This run uses the ASAP7 PDK with modified .lib files. The gates' delay, capacitance and power values were changed, so the results differ from those of the original ASAP7. The other PDK files (.lef, .gds, wire RC) are unchanged.

<file path="config.mk">
export PLATFORM = asap7
export DESIGN_NAME = power_mult_scheduler_flat
export DESIGN_NICKNAME = d
export VERILOG_FILES = /design/src/rtl/power_mult_scheduler_pkg.sv /design/src/rtl/power_mult_scheduler_if.sv /design/src/rtl/power_mult_scheduler_rr_arbiter2.sv /design/src/rtl/power_mult_scheduler.sv /design/src/flat_wrapper.sv
export SDC_FILE = /design/constraint.sdc
export NUM_CORES = 1
export LEC_CHECK = 0
export ABC_AREA = 0
export BUFFER_PORTS_ARGS = -buffer_cell BUFx4_ASAP7_75t_R
export CORE_UTILIZATION = 50
export CORNER = WC
export CTS_BUF_LIST = BUFx2_ASAP7_75t_R BUFx4_ASAP7_75t_R BUFx8_ASAP7_75t_R
export CTS_CLUSTER_DIAMETER = 40
export DETAILED_ROUTE_END_ITERATION = 12
export PLACE_DENSITY = 0.78
export SLEW_MARGIN = 0
export SYNTH_ARGS = -nofsm -noshare
export SYNTH_HDL_FRONTEND = slang
export SYNTH_SLANG_ARGS = --single-unit
export WC_NLDM_LIB_FILES = /design/modified/asap7sc7p5t_AO_RVT_SS_nldm_211120.lib /design/modified/asap7sc7p5t_INVBUF_RVT_SS_nldm_220122.lib /design/modified/asap7sc7p5t_OA_RVT_SS_nldm_211120.lib /design/modified/asap7sc7p5t_SIMPLE_RVT_SS_nldm_211120.lib /design/modified/asap7sc7p5t_SEQ_RVT_SS_nldm_220123.lib
</file>
<file path="constraint.sdc">
# times in ps, capacitances in fF
create_clock -name clk -period 780 [get_ports clk]
set_clock_uncertainty 20 [all_clocks]
set_input_delay 0 -clock clk [delete_from_list [all_inputs] [get_ports clk]]
set_output_delay 0 -clock clk [all_outputs]
set_load 2 [all_outputs]
</file>
<file path="src/rtl/power_mult_scheduler_pkg.sv">
// Shared constants for the matrix-power multiply scheduler: FSM state
// encoding and requester indices.
package power_mult_pkg;

  localparam logic [2:0] S_IDLE = 3'd0;
  localparam logic [2:0] S_INIT = 3'd1;
  localparam logic [2:0] S_INC  = 3'd2;
  localparam logic [2:0] S_MUL  = 3'd3;
  localparam logic [2:0] S_DONE = 3'd4;

  localparam logic REQ_0 = 1'b0;
  localparam logic REQ_1 = 1'b1;

endpackage

</file>
<file path="src/rtl/power_mult_scheduler_if.sv">
// Requester/datapath bundle of the scheduler. The master side is the
// requesting environment; the slave side is the scheduler itself.
interface power_mult_scheduler_if #(
  parameter int EW = 4
);

  logic          req0;
  logic          req1;
  logic [EW-1:0] exp0;
  logic [EW-1:0] exp1;
  logic          gnt0;
  logic          gnt1;
  logic          sel;
  logic          init;
  logic          inc;
  logic          ld_reg;
  logic          done0;
  logic          done1;
  logic          busy;
  logic [EW-1:0] step;

  modport master (
    output req0, req1, exp0, exp1,
    input  gnt0, gnt1, sel, init, inc, ld_reg, done0, done1, busy, step
  );

  modport slave (
    input  req0, req1, exp0, exp1,
    output gnt0, gnt1, sel, init, inc, ld_reg, done0, done1, busy, step
  );

endinterface

</file>
<file path="src/rtl/power_mult_scheduler_rr_arbiter2.sv">
// Two-way round-robin arbiter, purely combinational. The pointer selects
// the winner only when both requests are present; it is stored by the parent.
module rr_arbiter2 (
  input  logic       req0,
  input  logic       req1,
  input  logic       ptr,
  output logic [1:0] gnt
);

  // Pick a one-hot winner from the two requests and the pointer.
  always_comb begin
    // NOTE: default first so every path assigns gnt and no latch is inferred.
    gnt = 2'b00;
    if (req0 && req1) begin
      gnt = ptr ? 2'b10 : 2'b01;
    end else if (req0) begin
      gnt = 2'b01;
    end else if (req1) begin
      gnt = 2'b10;
    end
  end

endmodule

</file>
<file path="src/rtl/power_mult_scheduler.sv">
// Sequencer and two-port arbiter for the shared matrix-power datapath.
// Grants the datapath round-robin, latches the clamped exponent of the
// winner, and walks init -> (inc, ld_reg) x e -> done. All outputs decode
// from registered state, so there is no path from req/exp to any output.
module power_mult_scheduler
  import power_mult_pkg::*;
#(
  parameter int EW    = 4,
  parameter int N_MAX = 8
) (
  input  logic                    clk,
  input  logic                    rst,
  power_mult_scheduler_if.slave   bus
);

  localparam logic [EW-1:0] N_MAX_W = EW'(N_MAX);
  localparam logic [EW-1:0] ONE_W   = EW'(1);

  logic [2:0]    state;
  logic          owner;
  logic          ptr;
  logic [EW-1:0] e_q;
  logic [EW-1:0] step_q;

  logic [1:0]    arb_gnt;
  logic          any_req;
  logic          win_owner;
  logic [EW-1:0] exp_win;
  logic [EW-1:0] exp_clamped;

  rr_arbiter2 u_arb (
    .req0 (bus.req0),
    .req1 (bus.req1),
    .ptr  (ptr),
    .gnt  (arb_gnt)
  );

  assign any_req     = bus.req0 | bus.req1;
  assign win_owner   = arb_gnt[1] ? REQ_1 : REQ_0;
  assign exp_win     = (win_owner == REQ_1) ? bus.exp1 : bus.exp0;
  assign exp_clamped = (exp_win > N_MAX_W) ? N_MAX_W : exp_win;

  // FSM, owner/exponent latch, step counter and round-robin pointer.
  always_ff @(posedge clk) begin
    // NOTE: non-blocking assignments so every register updates from the
    // values present before the edge, independent of statement order.
    if (rst) begin
      state  <= S_IDLE;
      owner  <= REQ_0;
      ptr    <= REQ_0;
      e_q    <= '0;
      step_q <= '0;
    end else begin
      case (state)
        S_IDLE: begin
          if (any_req) begin
            owner  <= win_owner;
            e_q    <= exp_clamped;
            step_q <= '0;
            state  <= S_INIT;
          end
        end
        S_INIT: begin
          state <= (e_q == '0) ? S_DONE : S_INC;
        end
        S_INC: begin
          step_q <= step_q + ONE_W;
          state  <= S_MUL;
        end
        S_MUL: begin
          state <= (step_q == e_q) ? S_DONE : S_INC;
        end
        S_DONE: begin
          ptr   <= ~owner;
          state <= S_IDLE;
        end
        default: begin
          state <= S_IDLE;
        end
      endcase
    end
  end

  // Output decode from the registered state and owner.
  assign bus.busy   = (state != S_IDLE);
  assign bus.gnt0   = bus.busy && (owner == REQ_0);
  assign bus.gnt1   = bus.busy && (owner == REQ_1);
  assign bus.sel    = bus.busy && (owner == REQ_1);
  assign bus.init   = (state == S_INIT);
  assign bus.inc    = (state == S_INC);
  assign bus.ld_reg = (state == S_MUL);
  assign bus.done0  = (state == S_DONE) && (owner == REQ_0);
  assign bus.done1  = (state == S_DONE) && (owner == REQ_1);
  assign bus.step   = step_q;

endmodule

</file>
<file path="src/flat_wrapper.sv">
// flat-port wrapper written by rule: the top's interface ports become plain ports
module power_mult_scheduler_flat import power_mult_pkg::*;
#(
  parameter int EW    = 4,
  parameter int N_MAX = 8
)
  (clk, rst, bus_req0, bus_req1, bus_exp0, bus_exp1, bus_gnt0, bus_gnt1, bus_sel, bus_init, bus_inc, bus_ld_reg, bus_done0, bus_done1, bus_busy, bus_step);
  power_mult_scheduler_if #(.EW(EW)) bus_i ();
  input  logic clk;
  input  logic rst;
  input wire logic [$bits(bus_i.req0)-1:0] bus_req0;
  input wire logic [$bits(bus_i.req1)-1:0] bus_req1;
  input wire logic [$bits(bus_i.exp0)-1:0] bus_exp0;
  input wire logic [$bits(bus_i.exp1)-1:0] bus_exp1;
  output wire logic [$bits(bus_i.gnt0)-1:0] bus_gnt0;
  output wire logic [$bits(bus_i.gnt1)-1:0] bus_gnt1;
  output wire logic [$bits(bus_i.sel)-1:0] bus_sel;
  output wire logic [$bits(bus_i.init)-1:0] bus_init;
  output wire logic [$bits(bus_i.inc)-1:0] bus_inc;
  output wire logic [$bits(bus_i.ld_reg)-1:0] bus_ld_reg;
  output wire logic [$bits(bus_i.done0)-1:0] bus_done0;
  output wire logic [$bits(bus_i.done1)-1:0] bus_done1;
  output wire logic [$bits(bus_i.busy)-1:0] bus_busy;
  output wire logic [$bits(bus_i.step)-1:0] bus_step;
  assign bus_i.req0 = bus_req0;
  assign bus_i.req1 = bus_req1;
  assign bus_i.exp0 = bus_exp0;
  assign bus_i.exp1 = bus_exp1;
  assign bus_gnt0 = bus_i.gnt0;
  assign bus_gnt1 = bus_i.gnt1;
  assign bus_sel = bus_i.sel;
  assign bus_init = bus_i.init;
  assign bus_inc = bus_i.inc;
  assign bus_ld_reg = bus_i.ld_reg;
  assign bus_done0 = bus_i.done0;
  assign bus_done1 = bus_i.done1;
  assign bus_busy = bus_i.busy;
  assign bus_step = bus_i.step;
  power_mult_scheduler #(.EW(EW), .N_MAX(N_MAX)) u_core (.clk(clk), .rst(rst), .bus(bus_i));
endmodule
</file>
<file path="asap7_excerpts/config.mk">
# Some lines of asap7/config.mk
# A value set with ?= is a default, which the design's own settings replace.
export DONT_USE_CELLS          = *x1p*_ASAP7* *xp*_ASAP7*
export DONT_USE_CELLS          += SDF* ICG*
export MIN_ROUTING_LAYER       ?= M2
export MIN_CLK_ROUTING_LAYER   ?= M4
export MAX_ROUTING_LAYER       ?= M7
</file>
<file path="asap7_excerpts/tech.lef">
# Some lines of asap7/lef/asap7_tech_1x_201209.lef
LAYER M2
  TYPE ROUTING ;
  DIRECTION HORIZONTAL ;
  WIDTH 0.018 ;
  PITCH 0.045 0.036 ;
END M2
LAYER M3
  TYPE ROUTING ;
  DIRECTION VERTICAL ;
  PITCH 0.036 ;
  WIDTH 0.018 ;
END M3
LAYER M4
  TYPE ROUTING ;
  DIRECTION HORIZONTAL ;
  PITCH 0.048 ;
  WIDTH 0.024 ;
END M4
LAYER M5
  TYPE ROUTING ;
  DIRECTION VERTICAL ;
  PITCH 0.048 ;
  WIDTH 0.024 ;
END M5
LAYER M6
  TYPE ROUTING ;
  DIRECTION HORIZONTAL ;
  PITCH 0.064 ;
  WIDTH 0.032 ;
END M6
LAYER M7
  TYPE ROUTING ;
  DIRECTION VERTICAL ;
  PITCH 0.064 ;
  WIDTH 0.032 ;
  TYPE ROUTING ;
  DIRECTION VERTICAL ;
END M7
# Some lines of asap7/lef/asap7sc7p5t_28_R_1x_220121a.lef
SITE asap7sc7p5t
  CLASS CORE ;
  SIZE 0.054 BY 0.270 ;
END asap7sc7p5t
</file>
<file path="asap7_excerpts/setRC.tcl">
# Some lines of asap7/setRC.tcl
# kohm/um and fF/um, for estimates until the routed wires are extracted.
set_layer_rc -layer M2 -resistance 4.62311E-02 -capacitance 1.84542E-01
set_layer_rc -layer M3 -resistance 3.63251E-02 -capacitance 1.53955E-01
set_layer_rc -layer M4 -resistance 2.03083E-02 -capacitance 1.89434E-01
set_layer_rc -layer M5 -resistance 1.93005E-02 -capacitance 1.71593E-01
set_layer_rc -layer M6 -resistance 1.18619E-02 -capacitance 1.76146E-01
set_layer_rc -layer M7 -resistance 1.25311E-02 -capacitance 1.47030E-01
set_wire_rc -signal -resistance 3.23151E-02 -capacitance 1.73323E-01
set_wire_rc -clock -resistance 5.13971E-02 -capacitance 1.44549E-01
</file>
<file path="asap7_excerpts/modified/cells.lib">
/* modified .lib (not the original values) */
/* An excerpt, not the whole library; the values are the modified ones that the flow read. Cells:
   for some kinds of gate, the type with the most instances after synthesis (run 1). Some cells of
   the worst setup path after layout (run 1) are included. Some of that path's arcs have their delay
   table, with only the index points near the path's slews and loads. Further tables are examples,
   with their first few index points only. Units and nominal conditions, the same in each file, are
   given once. Everything else is left out. */
/* /design/modified/asap7sc7p5t_AO_RVT_SS_nldm_211120.lib (modified) */
library (asap7sc7p5t_AO_RVT_SS_nldm_211120) {
  delay_model : table_lookup;
  capacitive_load_unit (1,ff);
  leakage_power_unit : "1pW";
  time_unit : "1ps";
  voltage_unit : "1V";
  nom_voltage : 0.63;
  lu_table_template (delay_template_7x7_x1) {
    variable_1 : input_net_transition;
    variable_2 : total_output_net_capacitance;
  }
  cell (AO221x1_ASAP7_75t_R) {
    area : 0.1458;
    leakage_power () {
      value : 1381.86;
    }
    pin (Y) {
      direction : output;
      function : "(A1 * A2) + (B1 * B2) + (C)";
      timing () {
        related_pin : "A1";
        timing_sense : positive_unate;
        timing_type : combinational;
        cell_rise (delay_template_7x7_x1) {
          index_1 ("5, 10, 20");
          index_2 ("0.72, 1.44, 2.88");
          values ( \
            "53.6557, 62.071, 76.7284", \
            "55.754, 64.1878, 78.8576", \
            "60.3401, 68.7627, 83.4162" \
          );
        }
      }
    }
    pin (A1) {
      direction : input;
      capacitance : 0.515843;
    }
    pin (A2) {
      direction : input;
      capacitance : 0.477508;
    }
    pin (B1) {
      direction : input;
      capacitance : 0.570714;
    }
    pin (B2) {
      direction : input;
      capacitance : 0.532252;
    }
    pin (C) {
      direction : input;
      capacitance : 0.528516;
    }
  }
}
/* /design/modified/asap7sc7p5t_INVBUF_RVT_SS_nldm_220122.lib (modified) */
library (asap7sc7p5t_INVBUF_RVT_SS_nldm_211120) {
  lu_table_template (delay_template_7x7_x1) {
    variable_1 : input_net_transition;
    variable_2 : total_output_net_capacitance;
  }
  power_lut_template (power_template_7x7_x1) {
    variable_1 : input_transition_time;
    variable_2 : total_output_net_capacitance;
  }
  cell (BUFx4_ASAP7_75t_R) {
    area : 0.10206;
    pin (Y) {
      direction : output;
      function : "A";
      timing () {
        related_pin : "A";
        timing_sense : positive_unate;
        timing_type : combinational;
        cell_fall (delay_template_7x7_x1) {
          index_1 ("5, 10, 20");
          index_2 ("2.88, 5.76");
          values ( \
            "64.799, 73.8491", \
            "67.3994, 76.4454", \
            "73.1031, 82.1655" \
          );
        }
      }
    }
    pin (A) {
      direction : input;
      capacitance : 0.526727;
    }
  }
  cell (BUFx6f_ASAP7_75t_R) {
    area : 0.1458;
    leakage_power () {
      value : 9391.8;
    }
    pin (Y) {
      direction : output;
      function : "A";
    }
    pin (A) {
      direction : input;
      capacitance : 1.15282;
    }
  }
  cell (INVx1_ASAP7_75t_R) {
    area : 0.04374;
    leakage_power () {
      value : 749.587;
    }
    pin (Y) {
      direction : output;
      function : "!A";
      timing () {
        related_pin : "A";
        timing_sense : negative_unate;
        timing_type : combinational;
        cell_fall (delay_template_7x7_x1) {
          index_1 ("80, 160");
          index_2 ("0.72, 1.44");
          values ( \
            "22.7711, 30.3196", \
            "30.8143, 41.2376" \
          );
        }
      }
      internal_power () {
        related_pin : "A";
        rise_power (power_template_7x7_x1) {
          index_1 ("5, 10, 20");
          index_2 ("0.72, 1.44");
          values ( \
            "0.162034, 0.164536", \
            "0.157403, 0.160968", \
            "0.152095, 0.15456" \
          );
        }
      }
    }
    pin (A) {
      direction : input;
      capacitance : 0.567191;
    }
  }
}
/* /design/modified/asap7sc7p5t_OA_RVT_SS_nldm_211120.lib (modified) */
library (asap7sc7p5t_OA_RVT_SS_nldm_211120) {
  lu_table_template (delay_template_7x7_x1) {
    variable_1 : input_net_transition;
    variable_2 : total_output_net_capacitance;
  }
  cell (OA211x2_ASAP7_75t_R) {
    area : 0.11664;
    leakage_power () {
      value : 4130.28;
    }
    pin (Y) {
      direction : output;
      function : "(A1 * B * C) + (A2 * B * C)";
      timing () {
        related_pin : "A1";
        timing_sense : positive_unate;
        timing_type : combinational;
        cell_rise (delay_template_7x7_x1) {
          index_1 ("5, 10, 20");
          index_2 ("1.44, 2.88");
          values ( \
            "54.4808, 63.8761", \
            "56.4788, 65.8511", \
            "60.7431, 70.1427" \
          );
        }
      }
    }
    pin (A1) {
      direction : input;
      capacitance : 0.438942;
    }
    pin (A2) {
      direction : input;
      capacitance : 0.466961;
    }
    pin (B) {
      direction : input;
      capacitance : 0.353994;
    }
    pin (C) {
      direction : input;
      capacitance : 0.363901;
    }
  }
}
/* /design/modified/asap7sc7p5t_SIMPLE_RVT_SS_nldm_211120.lib (modified) */
library (asap7sc7p5t_SIMPLE_RVT_SS_nldm_211120) {
  lu_table_template (delay_template_7x7_x1) {
    variable_1 : input_net_transition;
    variable_2 : total_output_net_capacitance;
  }
  power_lut_template (power_template_7x7_x1) {
    variable_1 : input_transition_time;
    variable_2 : total_output_net_capacitance;
  }
  cell (AND2x2_ASAP7_75t_R) {
    area : 0.08748;
    pin (Y) {
      direction : output;
      function : "(A * B)";
      timing () {
        related_pin : "B";
        timing_sense : positive_unate;
        timing_type : combinational;
        cell_fall (delay_template_7x7_x1) {
          index_1 ("10, 20, 40");
          index_2 ("1.44, 2.88, 5.76");
          values ( \
            "28.9281, 33.4431, 41.0848", \
            "32.3603, 36.873, 44.5322", \
            "39.2734, 43.7035, 51.2758" \
          );
        }
      }
    }
    pin (A) {
      direction : input;
      capacitance : 0.51462;
    }
    pin (B) {
      direction : input;
      capacitance : 0.563946;
    }
  }
  cell (AND3x1_ASAP7_75t_R) {
    area : 0.08748;
    leakage_power () {
      value : 2231.54;
    }
    pin (Y) {
      direction : output;
      function : "(A * B * C)";
      timing () {
        related_pin : "B";
        timing_sense : positive_unate;
        timing_type : combinational;
        cell_rise (delay_template_7x7_x1) {
          index_1 ("80, 160");
          index_2 ("1.44, 2.88, 5.76");
          values ( \
            "53.5802, 63.6362, 82.0023", \
            "64.7373, 74.9681, 93.5727" \
          );
        }
      }
    }
    pin (A) {
      direction : input;
      capacitance : 0.630968;
    }
    pin (B) {
      direction : input;
      capacitance : 0.587803;
    }
    pin (C) {
      direction : input;
      capacitance : 0.586894;
    }
  }
  cell (NAND2x1_ASAP7_75t_R) {
    area : 0.08748;
    leakage_power () {
      value : 1091.29;
    }
    pin (Y) {
      direction : output;
      function : "(!A) + (!B)";
      timing () {
        related_pin : "A";
        timing_sense : negative_unate;
        timing_type : combinational;
        cell_rise (delay_template_7x7_x1) {
          index_1 ("5, 10, 20");
          index_2 ("0.72, 1.44");
          values ( \
            "23.2481, 30.6198", \
            "25.8018, 33.2367", \
            "31.2962, 38.686" \
          );
        }
      }
    }
    pin (A) {
      direction : input;
      capacitance : 0.841658;
    }
    pin (B) {
      direction : input;
      capacitance : 0.841244;
    }
  }
  cell (NOR2x1_ASAP7_75t_R) {
    area : 0.08748;
    leakage_power () {
      value : 2475.13;
    }
    pin (Y) {
      direction : output;
      function : "(!A * !B)";
      timing () {
        related_pin : "A";
        timing_sense : negative_unate;
        timing_type : combinational;
        cell_rise (delay_template_7x7_x1) {
          index_1 ("5, 10");
          index_2 ("0.72, 1.44, 2.88");
          values ( \
            "13.9447, 18.5948, 27.7935", \
            "15.5768, 20.2614, 29.4979" \
          );
        }
      }
      internal_power () {
        related_pin : "B";
        rise_power (power_template_7x7_x1) {
          index_1 ("5, 10, 20");
          index_2 ("0.72, 1.44");
          values ( \
            "0.245316, 0.248887", \
            "0.238739, 0.243022", \
            "0.233433, 0.236917" \
          );
        }
      }
    }
    pin (A) {
      direction : input;
      capacitance : 0.987215;
    }
    pin (B) {
      direction : input;
      capacitance : 1.00344;
    }
  }
  cell (OR3x1_ASAP7_75t_R) {
    area : 0.08748;
    leakage_power () {
      value : 1874.71;
    }
    pin (Y) {
      direction : output;
      function : "(A) + (B) + (C)";
      timing () {
        related_pin : "A";
        timing_sense : positive_unate;
        timing_type : combinational;
        cell_rise (delay_template_7x7_x1) {
          index_1 ("5, 10");
          index_2 ("0.72, 1.44");
          values ( \
            "18.8658, 23.6451", \
            "20.5761, 25.379" \
          );
        }
      }
    }
    pin (A) {
      direction : input;
      capacitance : 0.598605;
    }
    pin (B) {
      direction : input;
      capacitance : 0.556884;
    }
    pin (C) {
      direction : input;
      capacitance : 0.557452;
    }
  }
  cell (XNOR2x2_ASAP7_75t_R) {
    area : 0.16038;
    leakage_power () {
      value : 2853.57;
    }
    pin (Y) {
      direction : output;
      function : "(A * B) + (!A * !B)";
      timing () {
        related_pin : "A";
        timing_sense : positive_unate;
        timing_type : combinational;
        when : "B";
        cell_rise (delay_template_7x7_x1) {
          index_1 ("5, 10");
          index_2 ("1.44, 2.88");
          values ( \
            "51.5614, 61.0771", \
            "53.7013, 63.2203" \
          );
        }
      }
    }
    pin (A) {
      direction : input;
      capacitance : 0.775884;
    }
    pin (B) {
      direction : input;
      capacitance : 0.73856;
    }
  }
}
/* /design/modified/asap7sc7p5t_SEQ_RVT_SS_nldm_220123.lib (modified) */
library (asap7sc7p5t_SEQ_RVT_SS_nldm_220123) {
  lu_table_template (delay_template_7x7) {
    variable_1 : input_net_transition;
    variable_2 : total_output_net_capacitance;
  }
  power_lut_template (passive_power_template_7x1) {
    variable_1 : input_transition_time;
  }
  cell (DFFHQNx1_ASAP7_75t_R) {
    area : 0.2916;
    leakage_power () {
      value : 4092.71;
    }
    pin (QN) {
      direction : output;
      function : "IQN";
      timing () {
        related_pin : "CLK";
        timing_sense : non_unate;
        timing_type : rising_edge;
        cell_rise (delay_template_7x7) {
          index_1 ("40, 80, 160");
          index_2 ("5.76, 11.52, 23.04");
          values ( \
            "162.839, 213.377, 311.741", \
            "176.624, 227.151, 325.494", \
            "196.188, 246.732, 345.054" \
          );
        }
      }
    }
    pin (CLK) {
      direction : input;
      capacitance : 0.401974;
      internal_power () {
        when : "(!D * !QN)";
        fall_power (passive_power_template_7x1) {
          index_1 ("5, 10");
          values ( \
            "0.491919, 0.489627" \
          );
        }
      }
    }
    pin (D) {
      direction : input;
      capacitance : 0.472253;
    }
    ff (IQN,IQNN) {
      clocked_on : "CLK";
      next_state : "!D";
    }
  }
}
</file>
The following results are with the modified .lib, not the original.
Cells and area after synthesis (run 1), for the excerpt's cell types --
Instances and area:
- INVx1 | count 15, area of all instances 0.656 µm²
- DFFHQNx1 | count 13, area of all instances 3.791 µm²
- NOR2x1 | count 9, area of all instances 0.787 µm²
- AND3x1 | count 6, area of all instances 0.525 µm²
- OR3x1 | count 5, area of all instances 0.437 µm²
- XNOR2x2 | count 4, area of all instances 0.642 µm²
- AND2x2 | count 4, area of all instances 0.350 µm²
- AO221x1 | count 3, area of all instances 0.437 µm²
- BUFx6f | count 3, area of all instances 0.437 µm²
- OA211x2 | count 3, area of all instances 0.350 µm²
- NAND2x1 | count 2, area of all instances 0.175 µm²
- other types (14) | count 25, area of all instances 2.741 µm²
- all cells | count 92, area of all instances 11.329 µm²

Slew, load and delay along the final worst setup path (run 1) --
Loads are pin plus wire capacitance. Wire resistance can move a delay away from a plain table lookup.
Launch: path kind register -> output, clock arrival at the launching flip-flop 103.8 ps
Arcs:
- DFFHQNx1 | pins CLK to QN, edges rise to rise, input wire delay 0.0 ps, slew at the input 57.8 ps, fanout 8, output load 6.18 fF, arc delay 172.5 ps
- AND3x1 | pins B to Y, edges rise to rise, input wire delay 0.4 ps, slew at the input 140.2 ps, fanout 7, output load 5.18 fF, arc delay 86.8 ps
- INVx1 | pins A to Y, edges rise to fall, input wire delay 0.4 ps, slew at the input 82.5 ps, fanout 2, output load 1.26 fF, arc delay 28.7 ps
- AND2x2 | pins B to Y, edges fall to fall, input wire delay 0.0 ps, slew at the input 30.4 ps, fanout 1, output load 0.62 fF, arc delay 33.4 ps
- BUFx4 | pins A to Y, edges fall to fall, input wire delay 0.0 ps, slew at the input 14.1 ps, fanout 1, output load 2.19 fF, arc delay 67.5 ps
End of the path: arrival 493.8 ps, required time 760.0 ps, setup slack 266.2 ps

The following results are with the modified .lib, not the original.
==> Flow_metrics.wiki, run 1 <==
{| class="wikitable"
! Metric !! Value
|-
| Share of synthesized cell area in full adder, half adder and majority cells || 0%
|-
| Final estimated routing congestion in global placement || 0.498
|-
| 1st-iter DRT viols || 15
|-
| Global-route wire length before repair || 392 µm
|-
| Largest area contributor in the netlist || DFFHQNx1_ASAP7_75t_R
|-
| Max IR drop VDD || 1.89 mV
|-
| WL per Instance || 1.37 µm
|-
| Outcome || finished clean
|-
| Timing endpoint of the critical path || bus_gnt0
|-
| Share of flip-flops with an asynchronous set or reset || 0%
|-
| Synthesized net count || 104
|-
| Count of cell types in the netlist || 25
|-
| Critical Path AT || 494 ps
|-
| Total Die Area || 45.7 µm²
|-
| Share of total power in sequential cells || 36.9%
|-
| Length in cells of the worst reg-to-reg path || 5
|-
| Number of synthesized register bits || 13
|-
| Critical-path cell with the highest stage delay || DFFHQNx1_ASAP7_75t_R
|-
| DR DRC count || 0
|-
| Reg2reg end || u_core.e_q[0]
|-
| Maximum fanout encountered on the critical timing path || 8
|-
| Unrepaired setup endpoints after global routing || false
|-
| Internal power contribution || 0.0434 mW
|-
| Final cell area excluding filler cells || 15.9 µm²
|-
| Final sum of negative setup slack || 0 ps
|-
| CP max stage delay || 173 ps
|-
| Post-detailed-route via-to-cell ratio || 5.64
|-
| Simple logic cell fraction of the synthesized area || 27.3%
|-
| TritonCTS clock tree || done
|-
| Number of max-capacitance violations reported || 0
|-
| Required time of the critical path || 760 ps
|-
| Worst hold slack || 3.52 ps
|-
| Cell count after placement || 144
|-
| Hold Crit Class || primary input to register
|-
| Max Buffers Root-to-Sink || 2
|-
| Combinational share of power || 42.0%
|-
| Fraction of final layout cells sized beyond drive strength 1 || 49.6%
|-
| Initial core utilization || 52.5%
|-
| Synth Warn # || 1
|-
| Leak pwr || 327 nW
|-
| Pwr Total || 0.0581 mW
|-
| Total global-route track usage || 6.99%
|-
| Final cell count without fillers || 169
|-
| Residual overflow from global routing || 0
|-
| Count of input and output buffers || 24
|-
| Horizontal extent of the die || 6.76 µm
|-
| Diodes inserted || 0
|-
| Clock network fraction of total power || 21.2%
|-
| Setup-violating endpoint count in the final report || 0
|-
| Finished Core Util || 73.6%
|-
| Area growth from synthesis to layout || 40.2%
|-
| Final Net Count || 148
|-
| Minimum setup slack after placement || 329 ps
|-
| Final Hold Violating Endpoints || 0
|-
| Dominant combinational cell family by area after synthesis || simple AND/OR/NAND/NOR gates
|-
| Startpoint of the worst register-to-register path || u_core.state[1]
|-
| Area inside the core boundary || 21.6 µm²
|-
| Reg2reg setup slack || 269 ps
|-
| Remaining antenna violation count after routing || 0
|-
| Clock slew at the register clock pins of the worst setup and hold paths || 58 ps
|-
| Total net switching power || 0.0144 mW
|-
| Fraction of synthesized cell area taken by the top area cell type || 33.5%
|-
| Setup crit start kind || register
|-
| Number of pins with negative max-slew slack in the final report || 0
|-
| Number of sinks on the clock net || 13
|-
| Slack of the critical path || 266 ps
|-
| Share of the clock period used by the worst path after layout || 65.9%
|-
| Row cnt || 17
|-
| Highest clock rate || 1.95 GHz
|-
| Ys flop type || DFFHQNx1_ASAP7_75t_R
|-
| Floorplan die height || 6.76 µm
|-
| Area of the mapped netlist || 11.3 µm²
|-
| Slew of the pin with the lowest slew margin || 145 ps
|-
| Mean cell area of the mapped netlist || 0.123 µm²
|-
| TritonRoute pass-1 iters || 4
|-
| Total length of routed wires || 232 µm
|-
| HPWL after DPL || 166 µm
|-
| Fill cell count || 105
|-
| Critical path capture point type || output port
|-
| Clock period minus final worst setup slack || 514 ps
|-
| Cells taking the most area after synthesis || DFFHQNx1_ASAP7_75t_R, NOR2x1_ASAP7_75t_R, INVx1_ASAP7_75t_R
|-
| Post-DP Area || 14.1 µm²
|-
| Largest net degree at the start of global routing || 9
|-
| Number of standard cells after synthesis || 92
|-
| Synthesized-area fraction occupied by xor and xnor cells || 5.66%
|-
| Count of boundary I/O pins || 25
|-
| Worst setup path class || register to output port
|-
| Max-slew headroom || 54.7%
|-
| TritonCTS buffer count || 3
|-
| Sequential area share after synthesis || 33.5%
|-
| Compound-gate portion of the synthesized area || 21.5%
|-
| Clock latency of the later-clocked register in the worst-skew pair || 104 ps
|-
| Switching Fraction || 24.8%
|-
| Total vias in the final route || 954
|-
| Worst-path cell chain || AND3x1 > INVx1 > AND2x2 > BUFx4
|-
| Worst setup path startpoint || u_core.state[1]
|-
| Total power per unit cell area || 3660 nW/µm²
|-
| Cell at the root of the clock tree || BUFx2_ASAP7_75t_R
|-
| H-tree depth reported by CTS || 1
|-
| Via count of the first global-routing pass || 967
|}
[power by group through the flow]
| stage | clock network [mW] | registers (mW) | logic, mW |
|---|---|---|---|
| floorplan | 0 | 0.0213 | 0.0165 |
| global placement | 0 | 0.0221 | 0.0213 |
| detailed placement | 0 | 0.0222 | 0.0214 |
| CTS | 0.0123 | 0.0214 | 0.0243 |
| global route | 0.0128 | 0.0216 | 0.0251 |
| finish | 0.0123 | 0.0214 | 0.0244 |
[sequential cells by signal, summed over array words and instances, names as in the netlist]
| name | cells |
|---|---|
| u_core.bus.step | 4 |
| u_core.ptr | 1 |
| u_core.owner | 1 |
| u_core.state | 3 |
| u_core.e_q | 4 |
[layer usage]
metal	up-vias	share of wire (%)	GRT usage, %	routed length [µm]
M1	395	-	-	-
M2	486	34	12.9	79
M3	58	49	14.8	114
M4	15	11	3.27	25
M5	0	5.2	3.05	12
M6	0	0	0	0
M7	-	0	0	0
[worst min path at each step]
stage | from | endpoint | slack, ps | cells past startpoint
6_report | bus_req0 | u_core.owner | 4 | 4
5_1_grt | bus_req0 | u_core.owner | 5 | 4
3_5_place_dp | rst | u_core.state[0] | 47 | 2
4_1_cts | bus_req0 | u_core.owner | 4 | 4
3_3_place_gp | rst | u_core.state[0] | 46 | 2
2_1_floorplan | bus_exp0[0] | u_core.e_q[0] | 9 | 1
[Yosys cell counts, types with 3 or more instances]
cell	number
AND2x2_ASAP7_75t_R	4
AND3x1_ASAP7_75t_R	6
AND4x1_ASAP7_75t_R	4
AO21x1_ASAP7_75t_R	3
AO221x1_ASAP7_75t_R	3
BUFx6f_ASAP7_75t_R	3
DFFHQNx1_ASAP7_75t_R	13
INVx1_ASAP7_75t_R	15
NOR2x1_ASAP7_75t_R	9
OA211x2_ASAP7_75t_R	3
OAI21x1_ASAP7_75t_R	3
OR2x2_ASAP7_75t_R	3
OR3x1_ASAP7_75t_R	5
XNOR2x2_ASAP7_75t_R	4
[worst max-delay path: cells and delay by family, from the launching register on]
| kind | cells | cell delay [ps] |
|---|---|---|
| buffers and inverters | 2 | 96 |
| and+or+nand+nor | 2 | 120 |
| DFF | 1 | 172 |
[cells in the final DEF, fill, tap and decap left out]
cell type,count
AO21x1_ASAP7_75t_R,3
AO21x2_ASAP7_75t_R,1
NAND2x1_ASAP7_75t_R,2
AO221x1_ASAP7_75t_R,3
AND2x2_ASAP7_75t_R,4
AO32x1_ASAP7_75t_R,2
OR3x1_ASAP7_75t_R,5
BUFx4_ASAP7_75t_R,24
AOI21x1_ASAP7_75t_R,1
AOI211x1_ASAP7_75t_R,1
XNOR2x2_ASAP7_75t_R,4
INVx1_ASAP7_75t_R,15
NOR2x1_ASAP7_75t_R,9
OA211x2_ASAP7_75t_R,3
BUFx2_ASAP7_75t_R,25
OR2x2_ASAP7_75t_R,3
NAND2x2_ASAP7_75t_R,1
OA21x2_ASAP7_75t_R,2
AND4x1_ASAP7_75t_R,4
AND3x1_ASAP7_75t_R,6
OAI21x1_ASAP7_75t_R,3
DFFHQNx1_ASAP7_75t_R,13
AOI221x1_ASAP7_75t_R,1
[logic make-up after synthesis]
| family | Yosys count |
|---|---|
| buffers and inverters | 21 |
| DFF | 13 |
| AOI/OAI and AO/OA | 20 |
| xor gates and xnor gates | 4 |
| and+or+nand+nor | 34 |
[timing repair]
action | 4_1_cts | 5_1_grt
hold endpoints to repair | 12 | 0
setup buffers | 0 | 0
hold buffers | 21 | 0
endpoints found under the setup margin | 0 | 0
resized for setup | 0 | 0
[cell type report]
cell class / count / area [µm²] / area share [%]
multi-input cells: 58 / 6.17 / 38.8
repair buffers: 45 / 3.98 / 25.1
flip-flops and latches: 13 / 3.79 / 23.9
well taps: 34 / 0.991 / 6.24
inverters: 15 / 0.656 / 4.13
clock buffers: 4 / 0.292 / 1.84
Power figures use the tool's default switching activity.
==> run 2: changes to the inputs <==
--- a/config.mk
+++ b/config.mk
@@ -5,14 +5,14 @@
 export SDC_FILE = /design/constraint.sdc
 export NUM_CORES = 1
 export LEC_CHECK = 0
-export ABC_AREA = 0
+export ABC_AREA = 1
 export BUFFER_PORTS_ARGS = -buffer_cell BUFx4_ASAP7_75t_R
 export CORE_UTILIZATION = 50
 export CORNER = WC
 export CTS_BUF_LIST = BUFx2_ASAP7_75t_R BUFx4_ASAP7_75t_R BUFx8_ASAP7_75t_R
 export CTS_CLUSTER_DIAMETER = 40
 export DETAILED_ROUTE_END_ITERATION = 12
-export PLACE_DENSITY = 0.78
+export PLACE_DENSITY = 0.75
 export SLEW_MARGIN = 0
 export SYNTH_ARGS = -nofsm -noshare
 export SYNTH_HDL_FRONTEND = slang
==> constraint.sdc (replaced) <==
# times in ps, capacitances in fF
create_clock -name clk -period 540 [get_ports clk]
set_clock_uncertainty 20 [all_clocks]
set_input_delay 0 -clock clk [delete_from_list [all_inputs] [get_ports clk]]
set_output_delay 0 -clock clk [all_outputs]
set_load 2 [all_outputs]
The following results are with the modified .lib, not the original.
==> Flow_metrics.wiki, run 2 <==
{| class="wikitable"
! Metric !! Value
|-
| Outcome || finished clean
|-
| Cell at the root of the clock tree || BUFx2_ASAP7_75t_R
|-
| Hold Crit Class || primary input to register
|-
| Worst hold slack || 17.0 ps
|-
| 1st-iter DRT viols || 56
|-
| Largest net degree at the start of global routing || 9
|-
| Initial core utilization || 53.5%
|-
| Number of sinks on the clock net || 13
|-
| Minimum setup slack after placement || 116 ps
|-
| Number of stages on the worst hold path || 6
|-
| Highest clock rate || 2.15 GHz
|-
| Commonest cells after routing, fill and taps aside || NOR2x1_ASAP7_75t_R, BUFx4_ASAP7_75t_R, INVx1_ASAP7_75t_R
|-
| Row cnt || 19
|-
| Most used standard cell by instance count after synthesis || NOR2x1_ASAP7_75t_R
|-
| Count of cell types in the netlist || 23
|-
| Timing endpoint of the critical path || bus_done0
|-
| Share of flip-flops with an asynchronous set or reset || 0%
|-
| Clock latency of the later-clocked register in the worst-skew pair || 106 ps
|-
| Max IR drop VDD || 2.77 mV
|-
| Total length of routed wires || 242 µm
|-
| M4 demand-to-capacity share in global routing || 2.03%
|-
| Critical Path AT || 445 ps
|-
| Total Die Area || 55.4 µm²
|-
| Post-detailed-route via-to-cell ratio || 5.12
|-
| Synthesized net count || 141
|-
| Most Crowded Layer GR || M3
|-
| Cells taking the most area after synthesis || DFFHQNx1_ASAP7_75t_R, NOR2x1_ASAP7_75t_R, NOR3x1_ASAP7_75t_R
|-
| Unrepaired setup endpoints after global routing || false
|-
| TritonCTS clock tree || done
|-
| Worst setup path startpoint || u_core.state[2]
|-
| Slack of the critical path || 75.0 ps
|-
| Number of max-capacitance violations reported || 0
|-
| Setup-violating endpoint count in the final report || 0
|-
| M2 track utilization from global routing || 11.8%
|-
| Length in cells of the worst reg-to-reg path || 6
|-
| Startpoint of the worst register-to-register path || u_core.state[2]
|-
| Mean cell area of the mapped netlist || 0.115 µm²
|-
| Max Buffers Root-to-Sink || 2
|-
| Diodes inserted || 0
|-
| Fraction of synthesized cell area taken by the top area cell type || 25.6%
|-
| Remaining antenna violation count after routing || 0
|-
| Number of standard cells after synthesis || 129
|-
| Final cell count without fillers || 206
|-
| Final sum of negative setup slack || 0 ps
|-
| Share of the clock period used by the worst path after layout || 86.1%
|-
| Area of the mapped netlist || 14.8 µm²
|-
| Total power per unit cell area || 4710 nW/µm²
|-
| Leading cell types by count after synthesis || NOR2x1_ASAP7_75t_R, INVx1_ASAP7_75t_R, DFFHQNx1_ASAP7_75t_R
|-
| Global-route track usage on M3 || 12.7%
|-
| Slew of the pin with the lowest slew margin || 173 ps
|-
| Total vias in the final route || 1,055
|-
| Reg2reg end || u_core.e_q[2]
|-
| DR DRC count || 0
|-
| Count of input and output buffers || 24
|-
| Setup crit start kind || register
|-
| Floorplan die height || 7.45 µm
|-
| Number of pins with negative max-slew slack in the final report || 0
|-
| Area inside the core boundary || 27.7 µm²
|-
| Final Net Count || 181
|-
| Clock slew at the register clock pins of the worst setup and hold paths || 61 ps
|-
| Clock period minus final worst setup slack || 465 ps
|-
| Total global-route track usage || 6.05%
|-
| Final estimated routing congestion in global placement || 0.464
|-
| WL per Instance || 1.17 µm
|-
| HPWL after DPL || 196 µm
|-
| Residual overflow from global routing || 0
|-
| Count of boundary I/O pins || 25
|-
| Number of synthesized register bits || 13
|-
| Critical path capture point type || output port
|-
| Via count of the first global-routing pass || 1,090
|-
| TritonCTS buffer count || 3
|-
| Ys flop type || DFFHQNx1_ASAP7_75t_R
|-
| Commonest non-fill, non-tap cell in the layout || NOR2x1_ASAP7_75t_R
|-
| Required time of the critical path || 520 ps
|-
| Global-route wire length before repair || 450 µm
|-
| Leak pwr || 411 nW
|-
| H-tree depth reported by CTS || 1
|-
| Fraction of final layout cells sized beyond drive strength 1 || 42.9%
|-
| TritonRoute pass-1 iters || 2
|-
| Cell count after placement || 188
|-
| Maximum fanout encountered on the critical timing path || 6
|-
| Number of gates given a new drive strength after cts || 0
|-
| Worst setup path class || register to output port
|-
| Largest area contributor in the netlist || DFFHQNx1_ASAP7_75t_R
|-
| Reg2reg setup slack || 111 ps
|-
| Horizontal extent of the die || 7.45 µm
|-
| Synth Warn # || 1
|-
| Source of the worst hold timing path || bus_exp1[3]
|-
| Fill cell count || 153
|-
| Area growth from synthesis to layout || 30.4%
|-
| Sequential area share after synthesis || 25.6%
|-
| Final Hold Violating Endpoints || 0
|-
| Max-slew headroom || 46.0%
|}
==> run 2: cell type report <==
type	count	area [µm²]	share of cell area, %
tap	38	1.11	5.73
timing repair buffer	38	3.47	17.9
sequential	13	3.79	19.6
multi-input combinational	86	9.39	48.6
clock buffer	4	0.292	1.51
inverter	27	1.28	6.64
==> run 2: kinds of logic after synthesis <==
family / Yosys count / synth area share (%)
and+or+nand+nor: 70 / 51.1
buffers and inverters: 30 / 11.1
DFF: 13 / 25.6
xor gates and xnor gates: 1 / 1.18
AOI/OAI and AO/OA: 15 / 11.0
==> run 2: worst min-delay path by stage <==
stage	endpoint	slack, ps
2_1_floorplan	u_core.owner	13
3_3_place_gp	u_core.bus.step[3]	68
3_5_place_dp	u_core.state[1]	68
4_1_cts	u_core.e_q[3]	12
5_1_grt	u_core.e_q[3]	14
6_report	u_core.e_q[3]	17
==> run 2: layer usage <==
| metal | wire length, µm | part of all wire [%] | vias up |
|---|---|---|---|
| M1 | - | - | 465 |
| M2 | 89 | 37 | 537 |
| M3 | 125 | 52 | 39 |
| M4 | 16 | 6.6 | 14 |
| M5 | 11 | 4.5 | 0 |
| M6 | 0 | 0 | 0 |
| M7 | 0 | 0 | - |
==> run 2: stage by stage <==
stage	utilization (%)	instance area [µm²]	total power, mW
global route	69.8	19.3	0.0938
floorplan	-	14.8	0.0618
detailed placement	65.1	18.0	0.0717
CTS	69.8	19.3	0.0914
global placement	65.1	18.0	0.0713
finish	69.8	19.3	0.0911
==> run 2: power breakdown <==
| group | switching [mW] | total [mW] | internal [mW] |
|---|---|---|---|
| logic | 0.0158 | 0.0422 | 0.0260 |
| clock network | 0.00714 | 0.0180 | 0.0109 |
| registers | 0.00305 | 0.0309 | 0.0279 |
| total | 0.0260 | 0.0911 | 0.0648 |
==> run 2: repair_timing <==
| action | 4_1_cts | 5_1_grt |
|---|---|---|
| setup buffers | 0 | 0 |
| hold buffers | 14 | 0 |
| endpoints found under the setup margin | 0 | 0 |
| endpoints found under the hold margin | 11 | 0 |
==> run 2: worst max-delay path, cell delays in order (launching register included) <==
cell                  delay, ps
DFFHQNx1_ASAP7_75t_R        159
INVx1_ASAP7_75t_R            29
AND3x1_ASAP7_75t_R           53
AND2x2_ASAP7_75t_R           38
BUFx4_ASAP7_75t_R            59
==> run 3: changes to the inputs <==
--- a/config.mk
+++ b/config.mk
@@ -5,14 +5,14 @@
 export SDC_FILE = /design/constraint.sdc
 export NUM_CORES = 1
 export LEC_CHECK = 0
-export ABC_AREA = 1
 export BUFFER_PORTS_ARGS = -buffer_cell BUFx4_ASAP7_75t_R
 export CORE_UTILIZATION = 50
 export CORNER = WC
 export CTS_BUF_LIST = BUFx2_ASAP7_75t_R BUFx4_ASAP7_75t_R BUFx8_ASAP7_75t_R
 export CTS_CLUSTER_DIAMETER = 40
 export DETAILED_ROUTE_END_ITERATION = 12
-export PLACE_DENSITY = 0.75
+export PLACE_DENSITY = 0.78
+export RECOVER_POWER = 25
 export SLEW_MARGIN = 0
 export SYNTH_ARGS = -nofsm -noshare
 export SYNTH_HDL_FRONTEND = slang
The following results are with the modified .lib, not the original.
==> Flow_metrics.wiki, run 3 (same netlist as run 1, synthesis figures left out) <==
{| class="wikitable"
! Metric !! Value
|-
| Outcome || finished clean
|-
| Combinational share of power || 41.9%
|-
| Count of input and output buffers || 24
|-
| Clock network fraction of total power || 21.2%
|-
| Most Crowded Layer GR || M3
|-
| Clock latency of the later-clocked register in the worst-skew pair || 104 ps
|-
| Largest net degree at the start of global routing || 9
|-
| Sequential cell area in the final layout || 3.79 µm²
|-
| Initial core utilization || 52.5%
|-
| Slew of the pin with the lowest slew margin || 145 ps
|-
| Total net switching power || 0.0208 mW
|-
| H-tree depth reported by CTS || 1
|-
| Pwr Total || 0.0838 mW
|-
| Max-slew headroom || 54.7%
|-
| Max Buffers Root-to-Sink || 2
|-
| Final Hold Violating Endpoints || 0
|-
| Highest clock rate || 1.94 GHz
|-
| Maximum fanout encountered on the critical timing path || 7
|-
| Worst setup path class || register to output port
|-
| Global-route track usage on M3 || 14.4%
|-
| Total power per unit cell area || 5280 nW/µm²
|-
| Final sum of negative setup slack || 0 ps
|-
| Leak pwr || 327 nW
|-
| Global-route wire length before repair || 387 µm
|-
| Number of sinks on the clock net || 13
|-
| Final cell count without fillers || 169
|-
| Length in cells of the worst reg-to-reg path || 5
|-
| Total global-route track usage || 6.96%
|-
| Reg2reg setup slack || 28 ps
|-
| Max IR drop VDD || 2.18 mV
|-
| Area inside the core boundary || 21.6 µm²
|-
| Horizontal extent of the die || 6.76 µm
|-
| Area taken by multi-input logic gates || 6.17 µm²
|-
| M2 track utilization from global routing || 12.8%
|-
| Diodes inserted || 0
|-
| Clock period minus final worst setup slack || 514 ps
|-
| Total length of routed wires || 232 µm
|-
| Internal power contribution || 0.0626 mW
|-
| Startpoint of the worst register-to-register path || u_core.state[0]
|-
| 1st-iter DRT viols || 41
|-
| Fraction of final layout cells sized beyond drive strength 1 || 49.6%
|-
| M4 demand-to-capacity share in global routing || 3.37%
|-
| Number of pins with negative max-slew slack in the final report || 0
|-
| Number of stages on the worst hold path || 4
|-
| Required time of the critical path || 520 ps
|-
| Total Die Area || 45.7 µm²
|-
| Unrepaired setup endpoints after global routing || false
|-
| Floorplan die height || 6.76 µm
|-
| Via count of the first global-routing pass || 963
|-
| Cell at the root of the clock tree || BUFx2_ASAP7_75t_R
|-
| Share of the clock period used by the worst path after layout || 95.2%
|-
| DR DRC count || 0
|-
| Final Net Count || 148
|-
| TritonCTS clock tree || done
|-
| TritonCTS buffer count || 3
|-
| Critical Path AT || 494 ps
|-
| Setup-violating endpoint count in the final report || 0
|-
| Count of boundary I/O pins || 25
|-
| Final estimated routing congestion in global placement || 0.499
|-
| TritonRoute pass-1 iters || 4
|-
| Residual overflow from global routing || 0
|-
| Commonest non-fill, non-tap cell in the layout || BUFx2_ASAP7_75t_R
|-
| Number of gates given a new drive strength after cts || 0
|-
| Timing endpoint of the critical path || bus_gnt0
|-
| Worst setup path startpoint || u_core.state[0]
|-
| Area growth from synthesis to layout || 40.2%
|-
| Number of max-capacitance violations reported || 0
|-
| Fill cell count || 108
|-
| Switching Fraction || 24.9%
|-
| Post-detailed-route via-to-cell ratio || 5.56
|-
| Number of post-CTS setup repair buffers || 0
|-
| Critical path capture point type || output port
|-
| Clock slew at the register clock pins of the worst setup and hold paths || 57 ps
|-
| Share of total power in sequential cells || 36.9%
|-
| WL per Instance || 1.37 µm
|-
| Reg2reg end || u_core.e_q[1]
|-
| Cell count after placement || 144
|-
| Total vias in the final route || 939
|-
| Row cnt || 17
|-
| Remaining antenna violation count after routing || 0
|-
| Commonest cells after routing, fill and taps aside || BUFx2_ASAP7_75t_R, BUFx4_ASAP7_75t_R, INVx1_ASAP7_75t_R
|-
| Post-CTS Hold Fix Bufs || 21
|-
| HPWL after DPL || 166 µm
|-
| Hold Crit Class || primary input to register
|-
| Setup crit start kind || register
|}
-- run 3: changes by cell type in the layout (fill, tap and decap cells not counted), sizes merged, moves of 3 or more --
cell   delta
NOR3      -8
XNOR2     +3
AND4      +3
NOR2     -30
AND2      -8
INV      -12
OA211     +3
OAI21     -5
BUF       +7
OR3       +5
AO221     +3
OR2       +3
-- run 3: area by class of cell --
cell class / count / share of cell area [%]
multi-input cells: 58 / 38.8
inverters: 15 / 4.13
well taps: 34 / 6.24
clock buffers: 4 / 1.84
flip-flops and latches: 13 / 23.9
repair buffers: 45 / 25.1
-- run 3: critical path: stages (launching register included) --
cell and delay, ps:
DFFHQNx1_ASAP7_75t_R 170, AND3x1_ASAP7_75t_R 88, INVx1_ASAP7_75t_R 30, AND2x2_ASAP7_75t_R 34
BUFx4_ASAP7_75t_R 68
-- run 3: layer usage --
layer	wire length [µm]	up-vias
M4	25	13
M2	79	477
M5	13	0
M6	0	0
M7	0	-
M3	113	54
M1	-	395
-- run 3: worst min-delay path by stage --
stage / from / endpoint / slack (ps)
finish: bus_req0 / u_core.owner / 3
global route: bus_req0 / u_core.owner / 0.8
CTS: bus_req0 / u_core.owner / 4
detailed placement: rst / u_core.state[0] / 47
global placement: rst / u_core.state[0] / 46
floorplan: bus_exp0[0] / u_core.e_q[0] / 9
-- run 3: metrics by stage --
stage	instance area (µm²)	setup WS, ps	utilization, %	hold slack [ps]
after floorplan	11.3	62.2	-	8.68
after global placement	14.1	91.5	65.2	46.3
after detailed placement	14.1	88.5	65.2	47.1
after CTS	15.9	29.0	73.6	4.01
after global routing	15.9	9.63	73.6	0.762
final	15.9	25.8	73.6	3.45
-- run 3: power groups by stage --
| stage | clock network (mW) | logic [mW] | registers (mW) |
|---|---|---|---|
| after global placement | 0 | 0.0307 | 0.0319 |
| after global routing | 0.0186 | 0.0361 | 0.0311 |
| after floorplan | 0 | 0.0237 | 0.0308 |
| final | 0.0178 | 0.0351 | 0.0309 |
| after CTS | 0.0177 | 0.0350 | 0.0309 |
| after detailed placement | 0 | 0.0308 | 0.0319 |
